`src/rtl/ahb_uart_pkg.sv`:
```
// ahb_uart_pkg: arbiter states and the AHB-Lite encodings shared by the UART bridge arbiter
package ahb_uart_pkg;
  typedef enum logic [1:0] {IDLE, ADDR, DATA, DONE} state_t;
  localparam logic [1:0] HTRANS_IDLE   = 2'b00;
  localparam logic [1:0] HTRANS_NONSEQ = 2'b10;
  localparam logic [1:0] HTRANS_SEQ    = 2'b11;
  localparam logic [1:0] HRESP_OKAY    = 2'b00;
  localparam logic [1:0] HRESP_ERROR   = 2'b01;
  localparam logic [2:0] HSIZE_WORD    = 3'b010;
  localparam logic [2:0] HBURST_INCR   = 3'b001;
endpackage

```
`src/rtl/ahb_uart_arbiter_rr.sv`:
```
// rr_arbiter2: two-way round-robin picker; a tie goes to the side not served last
module rr_arbiter2 (
  input  logic       clk,
  input  logic       rst,
  input  logic [1:0] req,
  input  logic       upd,
  input  logic       upd_id,
  output logic [1:0] gnt
);
  logic last_q, last_d;
  always_comb begin
    last_d = upd ? upd_id : last_q;
    gnt = &req ? (last_q ? 2'b01 : 2'b10) : req;
  end
  always_ff @(posedge clk) last_q <= rst ? 1'b1 : last_d;
endmodule

```
`src/rtl/ahb_uart_arbiter.sv`:
```
// ahb_uart_arbiter: round-robin AHB-Lite master sharing the UART bridge between CPU and debug ports
module ahb_uart_arbiter
  import ahb_uart_pkg::*;
#(
  parameter int BEATS   = 4,
  parameter int TIMEOUT = 255
) (
  input  logic        clk_i,
  input  logic        rst_i,
  input  logic [1:0]  req_i,
  input  logic [1:0]  write_i,
  input  logic [31:0] addr0_i,
  input  logic [31:0] addr1_i,
  input  logic [31:0] wdata0_i,
  input  logic [31:0] wdata1_i,
  output logic [1:0]  gnt_o,
  output logic [1:0]  beat_ack_o,
  output logic [31:0] rdata_o,
  output logic [1:0]  err_o,
  output logic        HSEL_o,
  output logic [1:0]  HTRANS_o,
  output logic        HWRITE_o,
  output logic [31:0] HADDR_o,
  output logic [2:0]  HSIZE_o,
  output logic [2:0]  HBURST_o,
  output logic [31:0] HWDATA_o,
  input  logic        HREADY_i,
  input  logic [1:0]  HRESP_i,
  input  logic [31:0] HRDATA_i
);
  state_t      state_q, state_d;
  logic        owner_q, owner_d;
  logic [4:0]  count_q, count_d;
  logic [15:0] wait_q, wait_d;
  logic [1:0]  gnt_q, gnt_d, ack_q, ack_d, err_q, err_d, htrans_q, htrans_d, pick;
  logic [31:0] rdata_q, rdata_d, haddr_q, haddr_d, hwdata_q, hwdata_d;
  logic        hsel_q, hsel_d, hwrite_q, hwrite_d;

  rr_arbiter2 u_rr (
    .clk    (clk_i),
    .rst    (rst_i),
    .req    (req_i),
    .upd    (state_q == DONE),
    .upd_id (owner_q),
    .gnt    (pick)
  );

  always_comb begin
    state_d  = state_q;
    owner_d  = owner_q;
    count_d  = count_q;
    wait_d   = wait_q;
    gnt_d    = gnt_q;
    ack_d    = '0;
    err_d    = '0;
    rdata_d  = rdata_q;
    hsel_d   = hsel_q;
    htrans_d = htrans_q;
    hwrite_d = hwrite_q;
    haddr_d  = haddr_q;
    hwdata_d = hwdata_q;
    case (state_q)
      IDLE: if (|req_i) begin
        state_d  = ADDR;
        owner_d  = pick[1];
        count_d  = '0;
        gnt_d    = pick;
        hsel_d   = 1'b1;
        htrans_d = HTRANS_NONSEQ;
        hwrite_d = write_i[pick[1]];
        haddr_d  = pick[1] ? addr1_i : addr0_i;
      end
      ADDR: begin
        state_d  = DATA;
        htrans_d = HTRANS_IDLE;
        wait_d   = '0;
        hwdata_d = owner_q ? wdata1_i : wdata0_i;
      end
      DATA: if (HREADY_i) begin
        if (HRESP_i != HRESP_OKAY) begin
          err_d   = gnt_q;
          hsel_d  = 1'b0;
          state_d = DONE;
        end else begin
          ack_d   = gnt_q;
          rdata_d = hwrite_q ? rdata_q : HRDATA_i;
          count_d = count_q + 5'd1;
          // the owner dropping req only ends the burst once the current beat is done
          if (count_q == 5'(BEATS - 1) || !req_i[owner_q]) begin
            hsel_d  = 1'b0;
            state_d = DONE;
          end else begin
            state_d  = ADDR;
            htrans_d = HTRANS_SEQ;
            haddr_d  = haddr_q + 32'd4;
          end
        end
      end else if (wait_q == 16'(TIMEOUT - 1)) begin
        err_d   = gnt_q;
        hsel_d  = 1'b0;
        state_d = DONE;
      end else begin
        wait_d = wait_q + 16'd1;
      end
      DONE: begin
        gnt_d   = '0;
        state_d = IDLE;
      end
      default: state_d = IDLE;
    endcase
  end

  always_ff @(posedge clk_i) begin
    if (rst_i) begin
      state_q  <= IDLE;
      owner_q  <= 1'b0;
      count_q  <= '0;
      wait_q   <= '0;
      gnt_q    <= '0;
      ack_q    <= '0;
      err_q    <= '0;
      rdata_q  <= '0;
      hsel_q   <= 1'b0;
      htrans_q <= HTRANS_IDLE;
      hwrite_q <= 1'b0;
      haddr_q  <= '0;
      hwdata_q <= '0;
    end else begin
      state_q  <= state_d;
      owner_q  <= owner_d;
      count_q  <= count_d;
      wait_q   <= wait_d;
      gnt_q    <= gnt_d;
      ack_q    <= ack_d;
      err_q    <= err_d;
      rdata_q  <= rdata_d;
      hsel_q   <= hsel_d;
      htrans_q <= htrans_d;
      hwrite_q <= hwrite_d;
      haddr_q  <= haddr_d;
      hwdata_q <= hwdata_d;
    end
  end

  assign gnt_o      = gnt_q;
  assign beat_ack_o = ack_q;
  assign err_o      = err_q;
  assign rdata_o    = rdata_q;
  assign HSEL_o     = hsel_q;
  assign HTRANS_o   = htrans_q;
  assign HWRITE_o   = hwrite_q;
  assign HADDR_o    = haddr_q;
  assign HWDATA_o   = hwdata_q;
  assign HSIZE_o    = HSIZE_WORD;
  assign HBURST_o   = HBURST_INCR;
endmodule

```
`config.mk`:
```
export PLATFORM = asap7
export DESIGN_NAME = ahb_uart_arbiter
export DESIGN_NICKNAME = d
export VERILOG_FILES = /design/src/rtl/ahb_uart_pkg.sv /design/src/rtl/ahb_uart_arbiter_rr.sv /design/src/rtl/ahb_uart_arbiter.sv
export SDC_FILE = /design/constraint.sdc
export NUM_CORES = 1
export LEC_CHECK = 0
export BUFFER_PORTS_ARGS = -buffer_cell BUFx4_ASAP7_75t_R
export CORE_MARGIN = 1
export CORE_UTILIZATION = 56
export CORNER = BC
export CTS_CLUSTER_SIZE = 8
export DETAILED_ROUTE_END_ITERATION = 16
export PLACE_DENSITY = 0.95
export SETUP_SLACK_MARGIN = 10.0
export SLEW_MARGIN = 20
export SYNTH_ARGS = -nofsm -noshare
export SYNTH_HDL_FRONTEND = slang
export SYNTH_SLANG_ARGS = --single-unit
```
`constraint.sdc`:
```
# times in ps, capacitances in fF
create_clock -name clk_i -period 350 [get_ports clk_i]
set_input_delay 70 -clock clk_i [delete_from_list [all_inputs] [get_ports clk_i]]
set_output_delay 70 -clock clk_i [all_outputs]
set_load 10 [all_outputs]
```
# Yosys cells after proc, flatten, opt, wreduce, memory -nomap -nowiden
# Cells that the tools add are included.
[totals]
in_bits = 169
ff_bits = 131
[op_classes]
n_lt_le_gt_ge = 2
n_reduce_logical = 21
bitwise_logic = 4
eq_ne = 13
muxes = 42
add_sub_neg = 3
[op_table]
columns = ["operator", "n"]
rows = [
  ["32-bit two-way mux", 6],
  ["32-bit case mux with 2 select lines", 1],
  ["32-bit by 3-bit adder with 32-bit output, second input constant", 1],
  ["16-bit two-way mux", 2],
  ["16-bit case mux with 2 select lines", 1],
  ["2-bit two-way mux", 15],
  ["16-bit by 1-bit adder with 16-bit output, second input constant", 1],
  ["16-bit by 8-bit equality test with 1-bit output, second input constant", 1],
  ["5-bit two-way mux", 3],
  ["2-bit != test, second input constant", 6],
  ["4-bit AND reduction", 3],
  ["5-bit case mux with 2 select lines", 1],
  ["5-bit AND reduction", 2],
  ["1-bit two-way mux", 9],
  ["2-bit case mux with 4 select lines", 1],
  ["2-bit AND reduction", 4],
  ["2-bit nonzero test", 4],
  ["2-bit case mux with 3 select lines", 1],
  ["5-bit by 1-bit adder with 5-bit output, second input constant", 1],
  ["5-bit by 2-bit equality test with 1-bit output, second input constant", 1],
  ["2-bit equality test, second input constant", 2],
  ["1-bit by 2-bit < comparator with 1-bit output, second input constant", 2],
  ["4-bit != test, second input constant", 1],
  ["1-bit NOT", 4],
  ["other kinds (11)", 12],
]

# Logic depth before layout (Yosys ltp)
# Gate-level depths: netlist (run 1).
[logic_depth]
depth_word = 8
depth_mapped = 9
ltp_nobuf = 6

# Modules after synthesis
# Synthesis (run 1) repeated with hierarchy kept, for this count alone.
[unflattened]
cells_unflattened = 933
hier_area_um2 = 109.977
[by_module_without_submodules]
columns = ["module", "cells_per_inst", "area_per_inst_um2", "instances"]
rows = [
  ["ahb_uart_arbiter", 925, 109.088, 1],
  ["rr_arbiter2", 8, 0.889, 1],
]

# Least setup slack after synthesis (run 1)
# Ideal clock, no wire load.
[synth_path]
path_kind = "input port to flip-flop"
start = "input port req_i[1]"
end = "register haddr_q[15] (netlist: HADDR_o[15])"
path_slack_ps = 98.8
cell_stages = 8
t_arrival_ps = 236.1
n_path_buf = 3
cell_sequence = "BUFx2 OR2x2 AND3x1 OA222x2 BUFx2 BUFx2 OA21x2 OA21x2"
[synth_between]
elab_chain_len = 6
[synth_lines]
columns = ["element", "line_no", "source"]
rows = [
  ["start, declared", "ahb_uart_arbiter.sv:10", "input logic [1:0] req_i,"],
  ["1-bit two-way mux (implied by the code) (2 in a row)", "ahb_uart_arbiter.sv:89", "if (count_q == 5'(BEATS - 1) || !req_i[owner_q]) begin"],
  ["1-bit logical NOT", "ahb_uart_arbiter.sv:89", ""],
  ["1-bit logical OR", "ahb_uart_arbiter.sv:89", ""],
  ["2-bit != test (no source line)", "-", ""],
  ["5-bit AND reduction (no source line)", "-", ""],
  ["end signal, assigned", "ahb_uart_arbiter.sv:140", "haddr_q <= haddr_d;"],
  ["end, declared", "ahb_uart_arbiter.sv:36", "logic [31:0] rdata_q, rdata_d, haddr_q, haddr_d, hwdata_q, hwdata_d;"],
]
# Several ways; a longest one is shown, not always the timed one. The select of a mux whose other input is x is not followed.
# A chain may end at the register's enable or synchronous reset.

# Worst setup path in the final report (run 1)
[layout_path]
start = "register haddr_q[3] (netlist: HADDR_o[3])"
end = "register haddr_q[29] (netlist: HADDR_o[29])"
[layout_between]
elab_chain_len = 5
[layout_lines]
columns = ["element", "line_no", "source"]
rows = [
  ["32-bit by 3-bit adder with 32-bit output", "ahb_uart_arbiter.sv:95", "haddr_d = haddr_q + 32'd4;"],
  ["32-bit two-way mux", "ahb_uart_arbiter.sv:89", ""],
  ["32-bit two-way mux", "ahb_uart_arbiter.sv:80", "if (HRESP_i != HRESP_OKAY) begin"],
  ["32-bit two-way mux", "ahb_uart_arbiter.sv:79", "DATA: if (HREADY_i) begin"],
  ["32-bit case mux with 2 select lines", "ahb_uart_arbiter.sv:62", "case (state_q)"],
]
# No other way between the ends. The select of a mux whose other input is x is not followed.

==> results of run 1 <==
## layout make-up
type	count	share of cell area, %
tie cells	6	0.189
clock inverters	11	0.776
repair buffers	289	21.1
flip-flops and latches	131	27.5
inverters	127	4.00
well taps	100	2.10
multi-input cells	569	41.1
clock buffers	21	3.24
## power by group through the flow
stage          Clock, mW  Combinational, mW  Sequential, mW
4_1_cts            0.657              0.768           0.712
6_report           0.654              0.768           0.712
2_1_floorplan          0              0.581           0.717
5_1_grt            0.674              0.792           0.715
3_3_place_gp           0              0.761           0.728
3_5_place_dp           0              0.765           0.729
## how the worst min path moves through the flow
stage / from / end / slack [ps]
floorplan: gnt_o[1] / err_o[1] / 40
global placement: gnt_o[1] / err_o[1] / 40
detailed placement: gnt_o[1] / beat_ack_o[1] / 41
CTS: HRDATA_i[3] / rdata_o[3] / 30
global route: HRDATA_i[28] / rdata_o[28] / 28
finish: HRDATA_i[28] / rdata_o[28] / 31
## sequential cells by signal, indices dropped and copies added, names as in the netlist
name,count
HADDR_o,32
HSEL_o,1
HTRANS_o,2
HWDATA_o,32
HWRITE_o,1
beat_ack_o,2
count_q,5
err_o,2
gnt_o,2
owner_q,1
rdata_o,32
state_q,2
u_rr.last_q,1
wait_q,16
## per-stage QoR
| step | util, % | worst slack (ps) |
|---|---|---|
| 2_1_floorplan | - | 98.8 |
| 3_3_place_gp | 71.8 | 55.6 |
| 3_5_place_dp | 71.8 | 54.5 |
| 4_1_cts | 74.8 | 76.4 |
| 5_1_grt | 74.8 | 69.6 |
| 6_report | 74.8 | 74.6 |
## layout by cell type, fill, tap and decap left out, types with 4 or more instances in the layout
cell / instances
OR3x1: 27
AOI221x1: 4
AO221x1: 7
AND2x2: 78
AOI21x1: 25
OR4x1: 18
AND3x1: 15
OR2x2: 10
OA211x2: 83
OR5x1: 7
DFFHQNx1: 131
OR3x4: 5
TIELOx1: 4
BUFx10: 16
BUFx4: 275
XOR2x2: 4
BUFx3: 14
OA21x2: 24
NAND2x1: 41
AO32x1: 5
AO21x1: 167
NOR2x1: 12
OAI21x1: 16
INVx5: 5
AOI211x1: 4
INVx1: 127
## kinds of logic after synthesis
kind of cell / share of synthesized area (%)
compound gates: 33.0
other cells: 0.0819
simple gates: 19.7
buf+inv: 10.6
xor+xnor: 0.901
flops: 35.8
## metal layers
layer	track usage [%]	vias up
M1	-	3571
M2	28.5	4628
M3	25.0	748
M4	6.01	134
M5	4.81	2
M6	0.0256	2
M7	0.161	-
## worst max-delay path: cells and delay by family, from the launching register on
kind,cells,cell delay (ps)
flip-flops,1,52
AO/OA/AOI/OAI,2,28
AND/OR/NAND/NOR,4,177
==> results, run 1 <==
- After synthesis, the most frequently instantiated cells are AO21x1, DFFHQNx1, INVx1.
- The final layout net count is 1310.
- TritonCTS built the clock tree.
- After routing, the total negative slack on setup checks comes to 0 ps.
- Including well taps, the total number of placed cells is 1222.
- The data arrival time of the critical path is 324 ps.
- The number of buffers added to fix hold violations after cts is 0.
- The detailed router used layers up to and including M7.
- The first global-routing pass estimated 4230 um of wire.
- The analysis attributes to cell leakage a power of 93.1 nW.
- The switching power is 0.747 mW.
- The count of cells resized by post-cts repair is 0.
- Once placement finished, the instance area stood at 133 um^2.
- The largest net degree at the start of global routing is 57.
- At the pin with the least slew margin, the transition time is 154 ps.
- CTS built an H-tree with a depth of 4.
- The number of remaining DRC errors is 0.
- For the finished layout, the period the worst path requires is 275 ps.
- The endpoint of the most critical register-to-register path is HADDR_o[29].
- The total design power is 2.13 mW.
- The power per standard cell area is 15400 nW/um^2.
- The largest clock skew in the final design is 4.19 ps.
- The worst setup path is launched from a register.
- The part of the total power dissipated in combinational logic is 36.0%.
- The count of antenna diodes in the layout is 0.
- The number of fillers in the final layout is 866.
- The deepest clock path buffer count is 2.
- The number of maximum-capacitance constraint violations is 0.
- The root buffer cell is BUFx4.
- The start point of the critical path is HADDR_o[3].
- The critical path endpoint category is a register.
- The M4 routed wirelength is 422 um.
- Summed over all layers, the routed wires come to 2680 um.
- The wire length on M2 is 908 um.
- Of the synthesized area, sequential elements account for 35.8%.
- The number of library cell types mapped by synthesis is 37.
- The clock slew seen by the registers of the worst setup and hold paths is 13 ps.
- The biggest area contributor in the post-synthesis netlist is DFFHQNx1.
- Synthesis produced 906 cells.
- The minimum setup slack among reg-to-reg paths is 75 ps.
- The register area is 38.2 um^2.
- The number of core rows is 50.
- The post-route netlist has 46.4% of its cells at a drive strength greater than 1.
- The number of synthesis warnings is 1.
- The pre-antenna-repair detailed-routing pass consisted of 4 iterations.
- The worst-case IR drop observed on VDD is 5330 uV.
- The top achievable clock speed is 3630 MHz.
- The die outline area is 250 um^2.
- The final weighted congestion of routability-driven global placement is 0.585.
- The fraction of power consumed by sequential logic is 33.4%.
- The cell with the biggest individual delay on the critical path is OR4x2.
- The total clock sinks is 131.
- The total M3 wirelength after detailed routing is 1220 um.
- Summed over all layers, the global routing overflow is 0.
- The average footprint of a synthesized cell is 0.118 um^2.
- The critical path is of the register to register type.
- For this block, the initial DRC count from the detailed router was 313.
- The worst min-delay path category is primary input to register.
- The number of global-route vias before repair came to 8664.
- Summing every instance area after synthesis gives 107 um^2.
- The flow ran to the end, and the final reports show no timing, DRC or antenna violations.
- The number of pins exceeding their max-slew limit in the final report is 0.
- Clock tree synthesis inserted a total of 17 buffers.
- The via count is 9085.
- The most used flip-flop cell after synthesis is DFFHQNx1.
- The worst register-to-register path has a depth of 6.
- Setup repair after global routing left no endpoint under its margin.
- The flip-flop and latch count after synthesis is 131.
- The die is 15.8 um tall.
- Data on the critical path is required at its endpoint by 398 ps.
- The total area of multi-input combinational cells is 57.1 um^2.
- The clock group share of total power is 30.6%.
- The finished cells cover 139 um^2.
- The cell internal power dissipation is 1.39 mW.
- The hold path depth is 2.
- Net switching is 35.0% of the power.
- In the post-synthesis netlist, the biggest area contributors are DFFHQNx1, AO21x1, OA211x2.
- Dividing the detail-routed wire length by the instance count gives 2.14 um.
- The region available for standard cell placement spans 186 um^2.
- In this design, the stage delay of the slowest critical-path cell is 57 ps.
- From synthesis to final layout, the design area changed by 30.2%.
- The critical path goes through OR5x1, OR4x2, OR2x4, OR4x1, AO21x1, AOI221x1.
- Of all nets on the critical path, the largest fanout is 16.
- Hold is met by 31.4 ps.
- The worst slew slack as a fraction of its limit is 51.8%.
- Counting flops with an async set or reset pin after synthesis yields a share of 0%.
- The floorplan die width is 15.8 um.
- The per-cell via count in the routed design is 7.24.
- The count of nets left with antenna violations once routing finished came out at 0.
- The number of buffers inserted to repair setup after CTS is 0.
- The origin of the critical flop-to-flop path is HADDR_o[3].
- The last element of the critical path is HADDR_o[29].
- The HPWL after detailed placement is 2010 um.
- The non-filler instance count after layout is 1254.
- The number of I/O port buffers is 274.
- The final clock period utilization by the worst path is 78.7%.
- 281 I/O pins were placed.
- The initial core utilization is 57.4%.
- The count of final setup violators is 0.
- The clock latency on the worst-skew pair is 63 ps.
- Global routing used 13.1% of the available tracks.
- The dominant cell by count in the synthesized netlist is AO21x1.
- The total count of hold-check failures in the final report was 0.
- Summed over its instances, the top area cell type makes up 35.8% of the synthesized netlist area.
No activity file was read; power rests on OpenSTA's default activity.
==> inputs of run 2 (changes only) <==
Settings changed: CORE_UTILIZATION 56 to 52, PLACE_DENSITY 0.95 to 0.9.
Clock period 350 ps to 280 ps, I/O delays scaled along.
==> results, run 2 (synthesis gave the netlist of run 1 again) <==
- STA classifies the critical path endpoint as a register.
- The number of search-and-repair iterations in the first detailed-routing pass is 4.
- The run finished with clean final reports.
- The number of buffers added to fix hold violations after cts is 0.
- The completed layout was analyzed and its total power is 2.68 mW.
- The total count of hold-check failures in the final report came to 0.
- The detailed router placed 9070 vias in this run.
- The leakage power is 94.5 nW.
- The final weighted congestion of routability-driven global placement is 0.574.
- The core region area is 200 um^2.
- The later pin in the worst-skew pair is clocked with a latency of 63 ps.
- The final layout net count is 1319.
- The destination of the worst hold path is rdata_o[8].
- The kind of start point of the critical path is a register.
- The hold path depth is 2.
- The routed wire length is 2720 um.
- Entering global routing, the biggest net connects 37 pins.
- The top achievable clock speed is 4040 MHz.
- The origin of the critical flop-to-flop path is state_q[1].
- The clock tree from TritonCTS is built.
- After legalization and detailed placement, the total HPWL measured 2060 um.
- In this run the most critical hold path is launched from HRDATA_i[8].
- The number of antenna-violating nets in the routed design is 0.
- The sum of overflow across all layers after global routing is 0.
- The deepest level of the CTS H-tree is 4.
- The die is 16.3 um tall.
- The final total negative setup slack is 0 ps.
- The highest fanout seen on the critical path is 28.
- The worst hold margin is 18.8 ps.
- Subtracting the final worst setup slack from the clock period gives 248 ps.
- The number of cells on the worst reg-to-reg path is 5.
- Across every metal layer, demand over resource in global routing totals 12.3%.
- The initialized floorplan defines 52 standard-cell rows.
- The worst min-delay path category is primary input to register.
- The top cell types in the final layout, fill and taps aside, are BUFx4, AO21x1, DFFHQNx1.
- The M4 routed wirelength is 387 um.
- The total clock sinks is 131.
- From left edge to right edge, the die measures 16.3 um.
- The count of cells resized by post-cts repair is 0.
- The data arrival time of the critical path is 294 ps.
- The library cell used most frequently in the layout, excluding fill and tap cells, is BUFx4.
- The routed length per placed instance is 2.15 um.
- For the pin with the worst max-slew slack, the measured transition is 98.4 ps.
- The clock slew seen by the registers of the worst setup and hold paths is 13 ps.
- The number of pins exceeding their max-slew limit in the final report was 0.
- The number of buffers inserted to repair setup after CTS is 0.
- The global-route wire length before repair is 4220 um.
- The wire length on M2 is 1000 um.
- After detailed routing, the number of remaining DRC violations is 0.
- Summed over all nets, wire length on M3 after detailed routing comes to 1220 um.
- The final clock period utilization by the worst path is 88.4%.
- The endpoint of the most critical register-to-register path is HADDR_o[18].
- Setup violations remaining at the end of the flow were counted as 0.
- Port buffering added 274 buffers.
- Setup repair after global routing left no endpoint under its margin.
- The initial utilization of the core area, before any placement, comes to 53.3%.
- Counting the buffers created by CTS gives 17.
- The layout cell share with drive strength beyond 1 is 46.9%.
- The type of the setup path with the least slack is register to register.
- Across the run, the number of max-cap violations was 0.
- The area added between synthesis and finish is 31.9%.
- The clock arrives with 3.93 ps of skew.
- Counting along the longest clock path gives a buffer depth of 2.
- The die outline area is 267 um^2.
- For flop-to-flop paths, the worst setup slack is 32 ps.
- During I/O placement, the number of pins put on the boundary was 281.
- For the worst setup path, the data required time is 327 ps.
- The first routing iteration left 295 violations.
- The root buffer cell is BUFx4.
- The power per standard cell area is 19000 nW/um^2.
- The worst slew slack as a fraction of its limit is 69.3%.
- In the routed layout, each cell is associated on average with a via count of 7.16.
- The number of global-route vias before repair was 8435.
- The count of antenna diodes in the layout is 0.
- The highest ir drop seen on vdd is 6360 uV.
run 2: changes by cell type in the layout (fill, tap and decap cells not counted):
cell / before / now
INVx3: 3 / 2
BUFx12: 3 / 0
BUFx24: 1 / 2
BUFx6f: 1 / 6
BUFx3: 14 / 18
CKINVDCx5p33: 0 / 3
run 2: final cells by class:
| class | instances | area, um^2 |
|---|---|---|
| Tap cell | 104 | 3.03 |
| Clock inverter | 13 | 1.97 |
| Sequential cell | 131 | 38.2 |
| Tie cell | 6 | 0.262 |
| Inverter | 127 | 5.55 |
| Timing Repair Buffer | 298 | 30.4 |
| Fill cell | 995 | 59.3 |
| Multi-Input combinational cell | 569 | 57.1 |
| Clock buffer | 19 | 4.24 |
run 2: stage by stage:
step	setup WS, ps	instances	util, %	area, um^2
floorplan	38.1	910	-	107
detailed placement	30.5	1235	67.2	135
CTS	33.0	1267	70.4	141
global placement	30.3	1235	67.2	135
global route	24.6	1267	70.4	141
finish	32.5	1267	70.4	141
run 2: worst max-delay path by stage:
stage,startpoint,to,slack (ps),depth (start not counted)
2_1_floorplan,HADDR_o[3],HADDR_o[22],38,8
3_3_place_gp,HREADY_i,HADDR_o[24],30,8
3_5_place_dp,HREADY_i,HADDR_o[24],30,8
4_1_cts,state_q[0],HADDR_o[9],33,6
5_1_grt,state_q[0],HADDR_o[18],25,6
6_report,state_q[1],HADDR_o[18],32,5
run 2: routing by layer:
layer	GRT usage [%]	share of wire, %	vias up
M1	-	-	3589
M2	27.7	37	4621
M3	23.1	45	726
M4	5.50	14	134
M5	3.80	4.2	0
M6	0	0	0
M7	0	0	-
run 2: critical path, cell delays in order, from the launching register on:
cell	delay [ps]
DFFHQNx1	57
INVx1	28
AND5x2	29
OA222x2	48
OA211x2	49
AOI211x1	11
run 2: report_power, final:
| part | switching, mW | internal (mW) |
|---|---|---|
| Clock | 0.350 | 0.468 |
| Sequential | 0.0588 | 0.826 |
| Combinational | 0.546 | 0.428 |
==> inputs of run 3 (changes only) <==
--- a/config.mk
+++ b/config.mk
@@ -8,9 +8,9 @@
 export BUFFER_PORTS_ARGS = -buffer_cell BUFx4_ASAP7_75t_R
 export CORE_MARGIN = 1
-export CORE_UTILIZATION = 52
+export CORE_UTILIZATION = 56
 export CORNER = BC
 export CTS_CLUSTER_SIZE = 8
 export DETAILED_ROUTE_END_ITERATION = 16
-export PLACE_DENSITY = 0.9
+export PLACE_DENSITY = 0.95
 export SETUP_SLACK_MARGIN = 10.0
 export SLEW_MARGIN = 20
@@ -18,2 +18,3 @@
 export SYNTH_HDL_FRONTEND = slang
 export SYNTH_SLANG_ARGS = --single-unit
+export TNS_END_PERCENT = 1
==> constraint.sdc (replaced) <==
# times in ps, capacitances in fF
create_clock -name clk_i -period 310 [get_ports clk_i]
set_input_delay 31 -clock clk_i [delete_from_list [all_inputs] [get_ports clk_i]]
set_output_delay 31 -clock clk_i [all_outputs]
set_load 10 [all_outputs]
==> results, run 3 (synthesis gave the netlist of run 1 again) <==
- In this run the critical register-to-register path is launched from HADDR_o[3].
- The count of antenna diodes in the layout is 0.
- The first global-routing pass estimated 4470 um of wire.
- Power spread over the standard cell area amounts to 17500 nW/um^2.
- After the first detailed-routing iteration, the DRC count stood at 406.
- In the routed design, unresolved DRC markers number 0.
- Derived from the worst setup path, the maximum achievable clock frequency is 3630 MHz.
- Summing all placed instances gives a cell area of 134 um^2.
- The number of pins exceeding their max-slew limit in the final report is 0.
- For this configuration, the core starts out at a cell density of 57.4%.
- The required time at the endpoint of the critical path is 358 ps.
- The top cell types in the final layout, fill and taps aside, are BUFx4, AO21x1, DFFHQNx1.
- Detailed routing inserted a total of 9391 vias.
- STA classifies the critical path startpoint as a register.
- The pre-antenna-repair detailed-routing pass consisted of 4 iterations.
- Global routing finished with a remaining overflow of 0.
- The deepest clock path buffer count is 2.
- Data on the critical path arrives at its endpoint at 324 ps.
- The highest ir drop seen on vdd is 6500 uV.
- Hold timing on the final database bottoms out at a slack of 0.498 ps.
- Using the TritonRoute via totals, the vias-per-cell ratio works out to 7.29.
- The final layout net count is 1345.
- The number of fillers in the final layout is 837.
- The root buffer cell is BUFx4.
- The floorplan die width is 15.8 um.
- In this run the worst path has a maximum fanout of 16.
- The clock period could shrink to 275 ps.
- The final weighted congestion of routability-driven global placement is 0.576.
- The count of final setup violators is 0.
- After detailed routing, the average wire length per cell comes to 2.23 um.
- The clock slew seen by the registers of the worst setup and hold paths is 12 ps.
- The non-filler instance count after layout is 1289.
- Pin placement for this block handled 281 I/O pins.
- Prior to clock tree synthesis, the placed netlist has a worst setup slack of 41.4 ps.
- The number of global-route vias before repair came to 8828.
- Entering global routing, the biggest net connects 61 pins.
- In this run the critical register-to-register path is captured at HADDR_o[29].
- The smallest setup slack after layout is 34.5 ps.
- The total clock sinks is 131.
- The CTS buffer count is 17.
- The floorplan step defined a core boundary enclosing 186 um^2.
- The largest clock skew in the final design is 4.59 ps.
- The number of antenna-violating nets in the routed design is 0.
- The number of core rows is 50.
- The number of maximum-capacitance constraint violations is 0.
- The run finished with clean final reports.
- The leading cell type in the layout, fill and taps excluded is BUFx4.
- The area of all placed cells without fillers is 142 um^2.
- The clock tree from TritonCTS is built.
- The routed wire length is 2880 um.
- The type of the setup path with the least slack is register to register.
- The worst min-delay path category is primary input to register.
- The leakage power is 95.2 nW.
- For this run, the total global-route usage over all layers was measured as 13.9%.
- The layout cell share with drive strength beyond 1 is 48.0%.
- The area growth from synthesis to layout is 33.0%.
- The path with the worst hold slack has its endpoint at beat_ack_o[1].
- For the final routed database, the setup TNS stands at 0 ps.
- The final clock period utilization by the worst path is 88.9%.
- The count of cells resized by post-cts repair is 0.
- In this run the number of H-tree levels came out at 4.
- The hold path depth is 3.
- Once placement completed, the tool counted placed cells totaling 1224.
- The die covers 250 um^2.
- The worst pin sits at a relative slew slack of 50.7%.
- The slew at the pin with the worst max-slew slack is 158 ps.
- STA classifies the critical path endpoint as a register.
- Setup repair after global routing left no endpoint under its margin.
- The startpoint of the tightest hold check path is HRESP_i[0].
- The total count of hold-check failures in the final report came to 0.
- The number of cells on the worst reg-to-reg path is 6.
- The count of buffers added on input and output ports is 274.
- The setup check on the worst reg-to-reg path leaves a slack of 35 ps.
- The die extent in y is 15.8 um.
- The clock reaches the later pin of the worst-skew pair after 62 ps.
- The HPWL after detailed placement is 2020 um.
-- run 3: cell count changes in the layout (fill, tap and decap cells not counted), sizes merged --
cell,change
BUF,+32
INV,-3
CKINVDC,-3
-- run 3: cell type report --
| type | instances | area, um^2 | area share, % |
|---|---|---|---|
| clock inverter | 7 | 0.612 | 0.431 |
| timing repair buffer | 324 | 31.9 | 22.5 |
| tap | 100 | 2.92 | 2.05 |
| tie | 6 | 0.262 | 0.185 |
| multi-input combinational | 569 | 57.1 | 40.2 |
| sequential | 131 | 38.2 | 26.9 |
| inverter | 127 | 5.55 | 3.91 |
| clock buffer | 25 | 5.45 | 3.84 |
-- run 3: per-layer routing --
layer / vias up / GRT usage [%] / wire length [um]
M1: 3641 / - / -
M2: 4787 / 29.8 / 929
M3: 819 / 27.6 / 1350
M4: 144 / 6.33 / 473
M5: 0 / 3.93 / 124
M6: 0 / 0 / 0
M7: - / 0 / 0
-- run 3: worst max-delay path by stage --
stage	from	to	slack (ps)	cells after the start
2_1_floorplan	HADDR_o[3]	HADDR_o[22]	68	8
3_3_place_gp	HADDR_o[3]	HADDR_o[16]	46	6
3_5_place_dp	HADDR_o[3]	HADDR_o[16]	41	6
4_1_cts	HADDR_o[3]	HADDR_o[29]	39	6
5_1_grt	HADDR_o[3]	HADDR_o[29]	29	6
6_report	HADDR_o[3]	HADDR_o[29]	35	6
-- run 3: per-stage QoR --
step / power, mW / util (%)
after global routing: 2.53 / 76.4
final: 2.48 / 76.4
after floorplan: 1.47 / -
after CTS: 2.48 / 76.4
after global placement: 1.68 / 71.9
after detailed placement: 1.69 / 71.9
-- run 3: critical path, cell delays in order (launching register included) --
cell and delay, ps:
DFFHQNx1 50, OR5x1 53, OR4x2 57, OR2x4 37
OR4x1 30, AO21x1 17, AOI221x1 10
-- run 3: timing repair --
action / in CTS / in global routing
hold buffers: 33 / 0
endpoints found under the hold margin: 35 / 0
setup buffers: 0 / 0
-- run 3: power by group --
| part | total [mW] | leakage [nW] | internal, mW | switching [mW] |
|---|---|---|---|---|
| clock | 0.792 | 5.71 | 0.509 | 0.283 |
| combinational | 0.885 | 68.2 | 0.390 | 0.495 |
| sequential | 0.805 | 21.3 | 0.747 | 0.0578 |
| total | 2.48 | 95.2 | 1.65 | 0.835 |
